**config.mk**
```make
export PLATFORM = asap7
export DESIGN_NAME = lsu_ram_ctrl
export DESIGN_NICKNAME = d
export VERILOG_FILES = /design/src/rtl/lsu_ram_ctrl.sv
export SDC_FILE = /design/constraint.sdc
export NUM_CORES = 1
export LEC_CHECK = 0
export BUFFER_PORTS_ARGS = -buffer_cell BUFx2_ASAP7_75t_R
export CELL_PAD_IN_SITES_DETAIL_PLACEMENT = 0
export CELL_PAD_IN_SITES_GLOBAL_PLACEMENT = 2
export CORE_ASPECT_RATIO = 0.8
export CORE_UTILIZATION = 35
export CORNER = TC
export CTS_BUF_LIST = BUFx16f_ASAP7_75t_R
export DETAILED_ROUTE_END_ITERATION = 10
export GPL_ROUTABILITY_DRIVEN = 1
export PLACE_DENSITY = 0.9
export SYNTH_ARGS = -nofsm -noshare
export SYNTH_HDL_FRONTEND = slang
export SYNTH_SLANG_ARGS = --single-unit
```
**constraint.sdc**
```tcl
# times in ps, capacitances in fF
create_clock -name clk -period 720 [get_ports clk]
set_input_delay 36 -clock clk [delete_from_list [all_inputs] [get_ports clk]]
set_output_delay 36 -clock clk [all_outputs]
set_load 5 [all_outputs]
```
**src/rtl/lsu_ram_ctrl.sv**
```systemverilog
// Load/store sequencer: validates and lane-maps CPU memory-stage requests onto a
// word-addressed single-port RAM, waits for ack with a timeout, and hands read lanes to extension.
module lsu_ram_ctrl #(
    parameter int unsigned TIMEOUT_CYCLES = 16
) (
    input  logic        clk,
    input  logic        rst,
    input  logic        lsu_req_valid,
    output logic        lsu_req_ready,
    input  logic        lsu_we,
    input  logic [1:0]  lsu_size,
    input  logic        lsu_sign,
    input  logic [31:0] lsu_addr,
    input  logic [31:0] lsu_wdata,
    output logic        lsu_rsp_valid,
    output logic        lsu_rsp_err,
    output logic        ram_req,
    output logic        ram_we,
    output logic [31:0] ram_addr,
    output logic [3:0]  ram_mask,
    output logic [31:0] ram_w_data,
    input  logic        ram_ack,
    input  logic [31:0] ram_r_data,
    output logic [31:0] ext_r_data,
    output logic [3:0]  ext_r_mask,
    output logic        ext_r_sign_ext
);
    typedef enum logic [1:0] {S_IDLE, S_ACCESS, S_RESP} state_t;

    localparam logic [7:0] CNT_LAST = 8'(TIMEOUT_CYCLES - 1);

    state_t      state_q, state_d;
    logic [7:0]  cnt_q, cnt_d;
    logic        we_q, we_d;
    logic [31:0] addr_q, addr_d;
    logic [3:0]  mask_q, mask_d;
    logic [31:0] wdat_q, wdat_d;
    logic        err_q, err_d;
    logic [31:0] rdat_q, rdat_d;
    logic [3:0]  xmask_q, xmask_d;
    logic        xsign_q, xsign_d;

    logic [3:0]  req_mask;
    logic        req_bad;
    logic [31:0] req_wdat;

    // Store data is byte-swapped: the right-justified LSB lands in the highest selected lane.
    always_comb begin
        req_mask = '0;
        req_bad  = 1'b0;
        req_wdat = '0;
        case (lsu_size)
            2'b00: begin
                req_mask = 4'b0001 << lsu_addr[1:0];
                req_wdat = {24'b0, lsu_wdata[7:0]} << {lsu_addr[1:0], 3'b000};
            end
            2'b01: begin
                case (lsu_addr[1:0])
                    2'b00: begin
                        req_mask = 4'b0011;
                        req_wdat = {16'b0, lsu_wdata[7:0], lsu_wdata[15:8]};
                    end
                    2'b10: begin
                        req_mask = 4'b1100;
                        req_wdat = {lsu_wdata[7:0], lsu_wdata[15:8], 16'b0};
                    end
                    default: req_bad = 1'b1;
                endcase
            end
            2'b10: begin
                if (lsu_addr[1:0] == 2'b00) begin
                    req_mask = 4'b1111;
                    req_wdat = {lsu_wdata[7:0], lsu_wdata[15:8],
                                lsu_wdata[23:16], lsu_wdata[31:24]};
                end else begin
                    req_bad = 1'b1;
                end
            end
            default: req_bad = 1'b1;
        endcase
    end

    always_comb begin
        state_d = state_q;
        cnt_d   = cnt_q;
        we_d    = we_q;
        addr_d  = addr_q;
        mask_d  = mask_q;
        wdat_d  = wdat_q;
        err_d   = err_q;
        rdat_d  = rdat_q;
        xmask_d = xmask_q;
        xsign_d = xsign_q;
        case (state_q)
            S_IDLE: begin
                if (lsu_req_valid) begin
                    we_d   = lsu_we & ~req_bad;
                    addr_d = {lsu_addr[31:2], 2'b00};
                    mask_d = req_mask;
                    wdat_d = lsu_we ? req_wdat : 32'b0;
                    err_d  = req_bad;
                    cnt_d  = '0;
                    // Mask 0000 makes the extension block output zero for stores and errors.
                    if (lsu_we) begin
                        xmask_d = 4'b0000;
                    end else begin
                        xmask_d = req_bad ? 4'b0000 : req_mask;
                        xsign_d = lsu_sign & (lsu_size != 2'b10);
                    end
                    state_d = req_bad ? S_RESP : S_ACCESS;
                end
            end
            S_ACCESS: begin
                cnt_d = cnt_q + 8'd1;
                if (ram_ack) begin
                    err_d   = 1'b0;
                    state_d = S_RESP;
                    if (!we_q) begin
                        rdat_d = ram_r_data;
                    end
                end else if (cnt_q == CNT_LAST) begin
                    err_d   = 1'b1;
                    state_d = S_RESP;
                end
            end
            S_RESP:  state_d = S_IDLE;
            default: state_d = S_IDLE;
        endcase
    end

    always_ff @(posedge clk or posedge rst) begin
        if (rst) begin
            state_q <= S_IDLE;
            cnt_q   <= '0;
            we_q    <= 1'b0;
            addr_q  <= '0;
            mask_q  <= '0;
            wdat_q  <= '0;
            err_q   <= 1'b0;
            rdat_q  <= '0;
            xmask_q <= '0;
            xsign_q <= 1'b0;
        end else begin
            state_q <= state_d;
            cnt_q   <= cnt_d;
            we_q    <= we_d;
            addr_q  <= addr_d;
            mask_q  <= mask_d;
            wdat_q  <= wdat_d;
            err_q   <= err_d;
            rdat_q  <= rdat_d;
            xmask_q <= xmask_d;
            xsign_q <= xsign_d;
        end
    end

    assign lsu_req_ready  = (state_q == S_IDLE) & ~rst;
    assign lsu_rsp_valid  = (state_q == S_RESP);
    assign lsu_rsp_err    = (state_q == S_RESP) & err_q;
    assign ram_req        = (state_q == S_ACCESS);
    assign ram_we         = we_q;
    assign ram_addr       = addr_q;
    assign ram_mask       = mask_q;
    assign ram_w_data     = wdat_q;
    assign ext_r_data     = rdat_q;
    assign ext_r_mask     = xmask_q;
    assign ext_r_sign_ext = xsign_q;

endmodule

```
== Word-level counts from Yosys, hierarchy flattened ==
Cells that the tools add are included.
Word-level totals
  bits in registers: 115
  bits in latches: 0
  RAM bits: 0
  ROM bits: 0
  input bits: 104
  output and inout bits: 110
  memories kept: 0
Cells by class
  add/sub/neg operators: 1
  multipliers: 0
  divide/modulo/power cells: 0
  $lt $le $gt $ge: 0
  eq/ne operators: 9
  shifts and indexed selects: 2
  mux-type cells: 23
  bitwise logic cells: 8
  reduce and logical (&&, ||, !) cells: 11
Operators with widths (count)
  32-bit one-hot mux with 3 select lines: 1
  32-bit 2-to-1 mux: 2
  32-bit one-hot mux with 2 select lines: 1
  8-bit by 5-bit << shifter with 32-bit output: 1
  8-bit one-hot mux with 2 select lines: 1
  4-bit 2-to-1 mux: 3
  4-bit one-hot mux with 3 select lines: 1
  3-bit AND reduction: 3
  8-bit by 1-bit adder with 8-bit output, second input constant: 1
  8-bit by 4-bit equality test with 1-bit output, second input constant: 1
  2-bit 2-to-1 mux: 4
  8-bit 2-to-1 mux: 1
  4-bit one-hot mux with 2 select lines: 1
  2-bit equality test, second input constant: 3
  2-bit logical NOT: 3
  2-bit AND reduction: 3
  1-bit 2-to-1 mux: 5
  1-bit AND: 4
  2-bit by 1-bit equality test with 1-bit output, second input constant: 2
  2-bit inequality test, second input constant: 2
  1-bit NOT: 4
  2-bit one-hot mux with 2 select lines: 1
  1-bit by 2-bit << shifter with 4-bit output, first input constant: 1
  3-bit by 1-bit inequality test with 1-bit output, second input constant: 1
  other kinds (4): 4

== Logic depth before layout (Yosys ltp) ==
Gate-level depths: netlist of the first run.
  depth after elaboration: 7
  gate-level depth with buffers: 7
  gate-level depth less buffers: 4

== Least setup slack after synthesis of the first run ==
Ideal clock, no wire load.
  path kind: input to output
  start point: input rst
  end point: output lsu_req_ready
  arrival: 470.5 ps
  required time: 684.0 ps
  path slack: 213.5 ps
  stages: 2
  cells stage by stage: INVx1 > AND3x1
On the way
  longest elaborated chain between the ends: 2
RTL lines
  start, declared: line 7  | input logic rst,
  1-bit NOT: line 157  | assign lsu_req_ready = (state_q == S_IDLE) & ~rst;
  1-bit AND: line 157
  end, declared: line 9  | output logic lsu_req_ready,
Every way passes these cells.

== Worst setup path after layout of the first run ==
  start point: register state_q[1]
  end point: register rdat_q[9] (netlist: ext_r_data[9])
On the way
  longest elaborated chain between the ends: 2
RTL lines
  start, declared: line 32  | state_t state_q, state_d;
  start signal, assigned: line 144  | state_q <= state_d;
  2-bit by 1-bit equality test with 1-bit output: line 94  | case (state_q)
  3-bit AND reduction (no source line)
  end signal, assigned: line 151  | rdat_q <= rdat_d;
  end, declared: line 39  | logic [31:0] rdat_q, rdat_d;
Every way passes these cells.
A chain may end at the register's enable or synchronous reset.

==> results summary, run 1 <==
The run finished with clean final reports. The post-synthesis cell type count is 33. The area taken by multi-input logic gates came out at 28.7 sq um. For this run, the number of Yosys warnings is 1. Of all nets on the critical path, the largest fanout is 47.

The mapped netlist covers 80.5 sq um. The synthesized instance count came out at 554. The worst hold margin came out at 2.97 ps. The peak supply drop came out at 2.42 mV. The class of the tightest hold or removal check is in -> async. For this block, the via count after detailed routing is 6385. By count the netlist is led by INVx1_ASAP7_75t_R (124), DFFASRHQNx1_ASAP7_75t_R (115), OA21x2_ASAP7_75t_R (65), NAND2x1_ASAP7_75t_R (39), OR2x2_ASAP7_75t_R (30).

For this run, the register share of the synthesized area comes to 0.542. The smallest clock period supported by the final layout is computed as 380 ps. Using the TritonRoute via totals, the vias-per-cell ratio works out to 6.36. The net count of the finished layout is 999. In this run the remaining antenna-violating nets after routing total 0. The total power of the final layout came out at 0.895 mW. The setup TNS is 0 ps. The delay of the slowest cell on the worst path came out at 97 ps. The largest delay contributor family on the critical path is simple AND/OR/NAND/NOR gates. The clock reaches the later pin of the worst-skew pair after 58 ps. TritonCTS created 17 clock buffers. The wire length of the first global-routing pass came out at 3120 um.

Routability-driven placement finished with a final weighted congestion of 0.544. The cell area power density is 8150 mW/mm^2. The number of sinks driven by the clock tree is 115. The static power due to leakage is 78.6 nW. The via count of the first global-routing pass came out at 5933. The biggest area contributor in the post-synthesis netlist is DFFASRHQNx1_ASAP7_75t_R. The height of the chip came out at 15.6 um. For this design, the slowest cell found on the critical path is OR4x1_ASAP7_75t_R. The detailed router's first-iteration violation count came out at 187. Relative to the synthesized area, the layout overhead comes to 36.4%. In this run the tightest slew margin relative to its limit is 0.467. The count of cells along the worst register-to-register path came out at 5. The sequential cells in the finished layout cover a total of 43.6 sq um.

The standard cell core area came out at 224 sq um. Setup repair after global routing left no endpoint under its margin. The critical path required time came out at 755 ps. The global-route usage over all layers came out at 0.0840. The area of the die is 295 sq um. The number of buffers and inverters on the critical path is 2. The worst register-to-register path begins at state_q[1]. For this run, the detailed router's first-pass iteration total came to 4. From left edge to right edge, the die measures 19.0 um. The most used standard cell by instance count after synthesis is INVx1_ASAP7_75t_R. TritonCTS built the clock tree. The fraction of post-synthesis cell area in the top cell type by area came out at 0.542. After synthesis the netlist holds a flip-flop and latch count of 115. The number of core rows came out at 49. The largest clock skew in the final design came out at 5.46 ps. The clock root buffer master is BUFx16f_ASAP7_75t_R. Dividing the final minimum period by the clock period gives 0.527. The number of maximum-capacitance violations is 0. The maximum clock rate is 2630 MHz.

The number of setup violations in the final report came out at 0. The per-instance average area after synthesis is 0.145 sq um. The H-tree was split into 4 levels. The worst register-to-register path ends at ext_r_data[9].

Traced cell by cell, the critical path runs through INVx2 > OR4x1 > BUFx6f > NAND2x1 > OA21x2. The number of filler instances in the final layout came out at 1254. The fraction of registers with async set/reset came out at 1.00. After routing the design area is 110 sq um. The effective utilization at floorplan is 0.360. The port buffer count is 211. The number of antenna cells inserted is 0. The fraction of layout cells with a size suffix above 1 came out at 0.440. Once the clock tree was built, the resizer swapped 0 gates to a different size. The detailed placer's ending HPWL came out at 1470 um. The data arrival time of the worst path came out at 415 ps. The final hold violation count is 0. The number of max-slew violations in the final report came out at 0.

The largest net degree at the start of global routing came out at 70. The leading register cell type out of synthesis is DFFASRHQNx1_ASAP7_75t_R. The post-route DRC violation count is 0.

The worst setup path is captured at a flip-flop. The startpoint type of the worst setup path is a flip-flop. By area the synthesized netlist is led by DFFASRHQNx1_ASAP7_75t_R (54%), OA21x2_ASAP7_75t_R (8.2%), INVx1_ASAP7_75t_R (6.7%). The total overflow left after global routing is 0. The transition at the pin with the smallest max-transition slack came out at 171 ps. The register-to-register setup slack came out at 340 ps. The number of ports placed on the die boundary came out at 214. The wire length per cell came out at 2.02 um.

No sink is reached through more buffers than the 2 on the longest clock path. The type of the setup path with the least slack is reg -> reg. The sum of routed wire length over all layers came out at 2020 um. The clock slew at the register clock pins of the worst setup and hold paths came out at 12 ps. Once layout is complete, the utilization of the core stands at 0.491. In this run the cell area measured after placement is 102 sq um.
cell type report:
| type | instances | share of cell area |
|---|---|---|
| Sequential cell | 115 | 0.397 |
| Multi-Input combinational cell | 279 | 0.262 |
| Clock inverter | 13 | 0.00810 |
| Timing Repair Buffer | 240 | 0.161 |
| Tap cell | 98 | 0.0260 |
| Clock buffer | 17 | 0.0497 |
| Inverter | 125 | 0.0502 |
| Tie cell | 117 | 0.0466 |
worst max path at each step:
stage                     startpoint            end  cells past startpoint
after floorplan                  rst  lsu_req_ready                      2
after global placement    state_q[0]       cnt_q[4]                      4
after detailed placement  state_q[0]       cnt_q[4]                      4
after CTS                 state_q[1]  ext_r_data[9]                      5
after global routing      state_q[1]  ext_r_data[9]                      5
final                     state_q[1]  ext_r_data[9]                      5
routing by layer:
metal / vias up / track usage / share of wire / routed length [um]
M1: 2372 / - / - / -
M2: 3420 / 0.201 / 0.41 / 820
M3: 457 / 0.143 / 0.42 / 849
M4: 136 / 0.0382 / 0.11 / 229
M5: 0 / 0.0360 / 0.061 / 124
M6: 0 / 0 / 0 / 0
M7: - / 0 / 0 / 0
placed cells by master (no fill, tap or decap), types with 2 or more instances in the layout:
master,netlist,layout
AND2x2_ASAP7_75t_R,9,9
BUFx16f_ASAP7_75t_R,0,17
OA22x2_ASAP7_75t_R,7,7
AO32x1_ASAP7_75t_R,20,20
INVx2_ASAP7_75t_R,1,9
INVx1_ASAP7_75t_R,124,123
NAND2x1_ASAP7_75t_R,39,39
TIEHIx1_ASAP7_75t_R,1,115
NAND3x1_ASAP7_75t_R,2,2
OR5x1_ASAP7_75t_R,2,2
DFFASRHQNx1_ASAP7_75t_R,115,115
BUFx3_ASAP7_75t_R,4,2
TIELOx1_ASAP7_75t_R,1,2
INVx3_ASAP7_75t_R,0,2
AND3x1_ASAP7_75t_R,13,13
AND4x1_ASAP7_75t_R,5,5
OA211x2_ASAP7_75t_R,12,12
OR2x2_ASAP7_75t_R,30,30
BUFx6f_ASAP7_75t_R,0,2
BUFx2_ASAP7_75t_R,26,236
OAI21x1_ASAP7_75t_R,2,2
NOR2x1_ASAP7_75t_R,7,7
OA21x2_ASAP7_75t_R,65,65
OR4x1_ASAP7_75t_R,4,4
AO22x1_ASAP7_75t_R,28,28
AO21x1_ASAP7_75t_R,25,25
INVx4_ASAP7_75t_R,0,4
flip-flops by register name, indices dropped and copies added (netlist names):
| name | cells |
|---|---|
| ram_we | 1 |
| ram_w_data | 32 |
| err_q | 1 |
| ram_mask | 4 |
| cnt_q | 8 |
| ext_r_sign_ext | 1 |
| state_q | 2 |
| ext_r_data | 32 |
| ext_r_mask | 4 |
| ram_addr | 30 |
power breakdown:
part,switching [mW],leakage (nW),internal [mW]
logic,0.205,49.2,0.145
registers,0.0342,19.8,0.251
clock network,0.0928,9.59,0.166
logic make-up after synthesis:
logic type / count (synthesis) / share of synthesized area
buf+inv: 158 / 0.100
other cells: 2 / 0.00109
xor+xnor: 2 / 0.00399
flops: 115 / 0.542
compound gates: 164 / 0.226
simple gates: 113 / 0.127
per-stage QoR:
step,worst slack [ps],instances
floorplan,213,669
detailed placement,358,949
CTS,353,1003
finish,340,1004
global route,328,1004
global placement,357,949
what timing repair did:
action | CTS | global route
setup buffers | 0 | 0
endpoints found under the hold margin | 24 | 1
hold buffers | 24 | 1
(Power assumes the default switching activity.)
==> inputs of run 2 (changes only) <==
--- a/config.mk
+++ b/config.mk
@@ -9,12 +9,12 @@
 export CELL_PAD_IN_SITES_DETAIL_PLACEMENT = 0
 export CELL_PAD_IN_SITES_GLOBAL_PLACEMENT = 2
 export CORE_ASPECT_RATIO = 0.8
-export CORE_UTILIZATION = 35
+export CORE_UTILIZATION = 33
 export CORNER = TC
 export CTS_BUF_LIST = BUFx16f_ASAP7_75t_R
 export DETAILED_ROUTE_END_ITERATION = 10
 export GPL_ROUTABILITY_DRIVEN = 1
-export PLACE_DENSITY = 0.9
+export PLACE_DENSITY = 0.86
 export SYNTH_ARGS = -nofsm -noshare
 export SYNTH_HDL_FRONTEND = slang
 export SYNTH_SLANG_ARGS = --single-unit
==> constraint.sdc (replaced) <==
# times in ps, capacitances in fF
create_clock -name clk -period 360 [get_ports clk]
set_input_delay 18 -clock clk [delete_from_list [all_inputs] [get_ports clk]]
set_output_delay 18 -clock clk [all_outputs]
set_load 5 [all_outputs]
==> results summary, run 2 (same netlist as run 1, synthesis figures left out) <==
The buffer and inverter count on the worst path is 2 (unchanged). The remaining global-route overflow came to 0 (unchanged). The clock slew at the register clock pins of the worst setup and hold paths is 11 ps (about the same).

The sum of routed wire length over all layers came out at 2120 um (+4.7%). The type of element capturing the critical path is a flip-flop. The final RePlAce weighted congestion is 0.543 (about the same).

Setup repair after global routing left no endpoint under its margin. In the layout the commonest cells are BUFx2_ASAP7_75t_R (341), INVx1_ASAP7_75t_R (123), DFFASRHQNx1_ASAP7_75t_R (115), TIEHIx1_ASAP7_75t_R (115), OA21x2_ASAP7_75t_R (65). The setup TNS is 0 ps (unchanged). The maximum clock rate came to 3010 MHz (+14%). The CTS tree is done. The worst setup path is launched from a flip-flop.

The global-route usage over all layers is 0.0833 (-0.000726). The type of the setup path with the least slack is reg -> reg. The final hold violation count came out at 0 (unchanged). The static power due to leakage came to 87.4 nW (+11%). The peak supply drop is 5.16 mV (+110%). The M2 track demand over resource is 0.198 (-0.00302). The number of sinks driven by the clock tree came out at 115 (unchanged).

The area taken by flip-flops and latches came out at 43.6 sq um (unchanged). The maximum clock insertion buffer count came out at 2 (unchanged). The period utilization is 0.921 (+0.394). The startpoint identified for the worst hold timing path is lsu_req_valid. The detailed placer's ending HPWL is 1500 um (+2.2%). The floorplan die width came to 19.5 um (+2.7%). After global routing, the most crowded layer is M2. The height of the chip came out at 16.0 um (+2.6%). The final critical path time including I/O delays and setup was 332 ps (-48.0 ps). The length of the first detailed-routing pass in iterations is 4 (unchanged). The delay of the slowest cell on the worst path came out at 94 ps (-3 ps). The via count is 6926 (+8.5%). The latest clock arrival within the worst-skew pair is 60 ps (+2 ps). The number of filler instances in the final layout came out at 1318 (+5.1%).

The area growth from synthesis to final layout came out at 47.1%. The cell area power density came out at 15600 mW/mm^2 (+91%). The largest fanout on the critical path came out at 64 (+36%).

The net count of the finished layout is 1108 (+11%). Broken down by cell family, the worst path's largest delay share belongs to flip-flops. The number of ports placed on the die boundary is 214 (unchanged).

The M4 routing resource usage after global routing was 0.0299 (-0.00830). The area of the die came to 311 sq um (+5.4%). The detailed router's first-iteration violation count came out at 125 (-33%).

The post-route DRC violation count came out at 0 (unchanged). The M3 usage is 0.152 (+0.00905). The clock root buffer master is BUFx16f_ASAP7_75t_R. The H-tree depth is 4 (unchanged). The via count of the first global-routing pass is 6469 (+9.0%). The effective utilization at floorplan was 0.336 (-0.0238).

The most common cell after layout, fill and taps aside is BUFx2_ASAP7_75t_R. The number of core rows is 51 (+4.1%). The most critical setup path has its startpoint at state_q[1]. The area taken by multi-input logic gates is 28.7 sq um (unchanged). The detail-routed via count per cell came out at 6.19 (-2.7%). The worst slew margin relative to its limit is 0.338 (-0.129). The largest clock skew in the final design came out at 6.22 ps (+0.756 ps). The number of antenna cells inserted came to 0 (unchanged). The number of max-slew violations in the final report came to 0 (unchanged). In this run the worst hold path is classified as in -> reg. The wire length per cell is 1.89 um (-6.1%). The largest net degree at the start of global routing was 116 (+66%).

The worst hold margin was 6.92 ps (+3.95 ps). The final antenna-violating net count is 0 (unchanged). The data arrival time of the worst path is 369 ps (-46 ps).

The number of setup violations in the final report is 0 (unchanged). The worst register-to-register path begins at state_q[1]. The number of placed instances with taps included is 957 (+0.84%).

The total power of the final layout was 1.85 mW (+110%). The wire length of the first global-routing pass is 3320 um (+6.2%). The transition at the pin with the smallest max-transition slack came out at 212 ps (+41.4 ps). The signal on the critical path passes through INVx2 > OR4x1 > BUFx6f > NAND2x1 > OA21x2. The number of maximum-capacitance violations came out at 0 (unchanged). The fraction of layout cells with a size suffix above 1 came out at 0.501 (+0.0611). The critical path required time is 397 ps (-358 ps). The number of clock buffers inserted by TritonCTS is 17 (unchanged). The port buffer count is 211 (unchanged). The slowest stage of the critical path is the DFFASRHQNx1_ASAP7_75t_R cell.

The standard cell core area is 239 sq um (+7.1%). The number of standard cells in the final layout excluding fillers came out at 1119 (+11%). The flow ran to the end, and the final reports show no timing, DRC or antenna violations.
[run 2: changes by cell type in the layout (fill, tap and decap cells not counted), sizes merged]
cell  before  now
BUF      257  366
INV      138  140
[run 2: worst paths after layout]
check,to,slack (ps),cells after the start
max,ext_r_data[10],28,5
min,cnt_q[0],7,3
max reg2reg,ext_r_data[10],28,5
min reg2reg,ext_r_mask[0],57,1
max in group asynchronous,ram_addr[3],281,3
min in group asynchronous,ext_r_data[19],10,3
[run 2: tightest hold or removal path: stages]
cell and delay (ps):
BUFx2_ASAP7_75t_R 19, OAI21x1_ASAP7_75t_R 16, AO21x1_ASAP7_75t_R 23
[run 2: area by class of cell]
type,count,share of cell area
well taps,102,0.0251
inverters,125,0.0466
flip-flops and latches,115,0.368
tie cells,117,0.0432
multi-input cells,279,0.243
clock inverters,15,0.0113
clock buffers,17,0.0461
repair buffers,349,0.217
[run 2: metrics by stage]
stage	utilization	instance area [sq um]	worst slack, ps
final	0.494	118	28.3
after global routing	0.494	118	35.6
after CTS	0.494	118	57.8
after detailed placement	0.427	102	63.8
after global placement	0.427	102	69.2
after floorplan	-	85.5	80.3
[run 2: layer usage]
| layer | routed length, um | up-vias |
|---|---|---|
| M2 | 853 | 3756 |
| M3 | 958 | 438 |
| M4 | 192 | 140 |
| M7 | 0 | - |
| M5 | 114 | 0 |
| M6 | 0 | 0 |
| M1 | - | 2592 |
[run 2: report_power, final]
group          leakage (nW)  internal [mW]  switching (mW)
Sequential             19.8          0.503          0.0703
Combinational          57.3          0.306           0.419
Clock                  10.3          0.342           0.206
[run 2: repair_timing]
item	4_1_cts	5_1_grt
endpoints found under the hold margin	91	0
setup buffers	0	0
hold buffers	130	0
gates resized for setup	0	0
setup endpoints to repair	0	0
==> inputs of run 3 (changes only) <==
--- a/config.mk
+++ b/config.mk
@@ -14,6 +14,7 @@
 export CTS_BUF_LIST = BUFx16f_ASAP7_75t_R
 export DETAILED_ROUTE_END_ITERATION = 10
 export GPL_ROUTABILITY_DRIVEN = 1
+export GPL_TIMING_DRIVEN = 0
 export PLACE_DENSITY = 0.86
 export SYNTH_ARGS = -nofsm -noshare
 export SYNTH_HDL_FRONTEND = slang
==> results summary, run 3 (same netlist as run 1, synthesis figures left out) <==
The flow ran to the end, and the final reports show no timing, DRC or antenna violations. The detailed placer's ending HPWL is 1620 um (+8.3%). The transition at the pin with the smallest max-transition slack came out at 91.0 ps (-121 ps). In the layout the commonest cells are BUFx2_ASAP7_75t_R (361), INVx1_ASAP7_75t_R (123), DFFASRHQNx1_ASAP7_75t_R (115), TIEHIx1_ASAP7_75t_R (115), OA21x2_ASAP7_75t_R (65). The M3 usage came out at 0.160 (+0.00750). The M4 routing resource usage after global routing came to 0.0313 (+0.00137).

The remaining global-route overflow came to 0 (unchanged). The critical path required time came out at 342 ps (-55 ps). The M2 track demand over resource is 0.209 (+0.0109). The H-tree depth is 4 (unchanged). The class of the tightest hold or removal check is in -> reg.

The number of setup violations in the final report came out at 0 (unchanged). The latest clock arrival within the worst-skew pair was 59 ps (about the same). After global routing, the most crowded layer is M2.

The number of sinks driven by the clock tree is 115 (unchanged). The final hold violation count was 0 (unchanged). The post-route DRC violation count is 0 (unchanged). The port buffer count came out at 208 (-1.4%). Among the stages of the critical path, the cell type that occurs most often is BUFx2_ASAP7_75t_R. The wire length of the first global-routing pass came out at 3460 um (+4.2%). The cell sitting at the root of the clock tree is a BUFx16f_ASAP7_75t_R. The cell area power density came out at 15300 mW/mm^2 (-1.8%). The clock slew at the register clock pins of the worst setup and hold paths is 11 ps (about the same). TritonCTS built the clock tree. The final RePlAce weighted congestion came to 0.550 (+1.2%). The setup TNS came out at 0 ps (unchanged).

The worst hold margin came to 1.55 ps (-5.37 ps). The via count is 6998 (+1.0%). The number of ports placed on the die boundary came out at 214 (unchanged).

Traced cell by cell, the critical path runs through BUFx2 > INVx1 > AND2x2 > BUFx2. The final critical path time including I/O delays and setup is 282 ps (-49.4 ps). The area taken by multi-input logic gates came to 28.7 sq um (unchanged). The largest net degree at the start of global routing came out at 45 (-61%). The delay of the slowest cell on the worst path came to 71 ps (-23 ps). The number of filler instances in the final layout is 1341 (+1.7%).

The peak supply drop came out at 5.71 mV (+11%). The largest individual stage delay along the critical path comes from the cell DFFASRHQNx1_ASAP7_75t_R. The final antenna-violating net count came to 0 (unchanged). The effective utilization at floorplan is 0.336 (unchanged). The worst slew margin relative to its limit is 0.716 (+0.378). The critical path in this run is classified as reg -> out.

The detail-routed via count per cell is 6.14 (-0.82%). The height of the chip came out at 16.0 um (unchanged). The number of maximum-capacitance violations is 0 (unchanged).

The static power due to leakage is 90.4 nW (+3.4%). Setup repair after global routing left no endpoint under its margin. The total power of the final layout was 1.84 mW (-0.18%). The post-CTS setup-driven buffer insertion count came out at 0 (unchanged). The global-route usage over all layers is 0.0871 (+0.00380).

The wire length per cell came out at 1.93 um (+1.8%). The maximum clock insertion buffer count came to 2 (unchanged). The area of the die came out at 311 sq um (unchanged). The register-to-register setup slack is 82 ps (+53 ps). The area taken by flip-flops and latches came out at 43.6 sq um (unchanged). The data arrival time of the worst path is 264 ps (-105 ps). The floorplan die width came out at 19.5 um (unchanged). The largest clock skew in the final design is 5.74 ps (-0.477 ps). The number of antenna cells inserted came to 0 (unchanged). The detailed router's first-iteration violation count is 132 (+5.6%). The maximum clock rate is 3540 MHz (+18%). The sum of routed wire length over all layers came out at 2200 um (+3.7%). The net count of the finished layout came out at 1129 (+1.9%). The worst setup path is launched from a flip-flop. The length of the first detailed-routing pass in iterations came out at 4 (unchanged).

The area growth from synthesis to final layout came out at 49.6%. The fraction of layout cells with a size suffix above 1 came out at 0.512 (+0.0101). The number of core rows came out at 51 (unchanged). The number of clock buffers inserted by TritonCTS is 17 (unchanged).

The period utilization came to 0.784 (-0.137). The library cell used most frequently in the layout, excluding fill and tap cells, is BUFx2_ASAP7_75t_R. The via count of the first global-routing pass is 6689 (+3.4%). The largest fanout on the critical path is 10 (-84%). The standard cell core area is 239 sq um (unchanged).

The number of max-slew violations in the final report was 0 (unchanged). STA classifies the critical path endpoint as a primary output.
==> run 3: layout make-up <==
class                   instances  share of cell area
multi-input cells             279               0.239
flip-flops and latches        115               0.362
clock inverters                15             0.00932
repair buffers                337               0.210
well taps                     102              0.0247
tie cells                     117              0.0425
clock buffers                  17              0.0453
inverters                     125              0.0459
plain buffers                  33              0.0216
==> run 3: critical path, delay by kind of cell (launching register included) <==
kind / cells / cell delay [ps]
simple gates: 1 / 28
buf+inv: 3 / 104
flops: 1 / 71
==> run 3: worst paths after layout <==
path,from,to,cells after the start
setup / recovery,state_q[0],ram_req,4
hold / removal,lsu_wdata[20],ram_w_data[12],3
setup reg to reg,state_q[1],ext_r_data[13],7
hold reg to reg,ext_r_mask[0],ext_r_mask[0],1
max in group asynchronous,rst,ram_addr[29],5
min in group asynchronous,rst,ext_r_data[1],4
==> run 3: timing repair <==
item                      CTS  global route
gates resized for setup     0             0
hold buffers              126             1
hold endpoints to repair  120             1
==> run 3: metrics by stage <==
step	utilization	setup WS (ps)	cell area, sq um	std cells
after floorplan	-	80.3	85.5	669
after global placement	0.433	-6.87	104	979
after detailed placement	0.437	89.7	105	981
after CTS	0.503	75.5	120	1139
after global routing	0.503	69.9	120	1140
final	0.503	77.7	120	1140
==> run 3: power breakdown <==
group	internal (mW)	leakage [nW]	total, mW	switching, mW
Combinational	0.316	60.6	0.745	0.430
Clock	0.337	9.90	0.531	0.194
Sequential	0.503	19.8	0.567	0.0643
Total	1.15	90.4	1.84	0.688
==> run 3: routing by layer <==
layer,vias to the layer above,wire (um)
M3,471,969
M1,2634,-
M2,3752,909
M5,0,112
M6,0,0
M7,-,0
M4,141,207
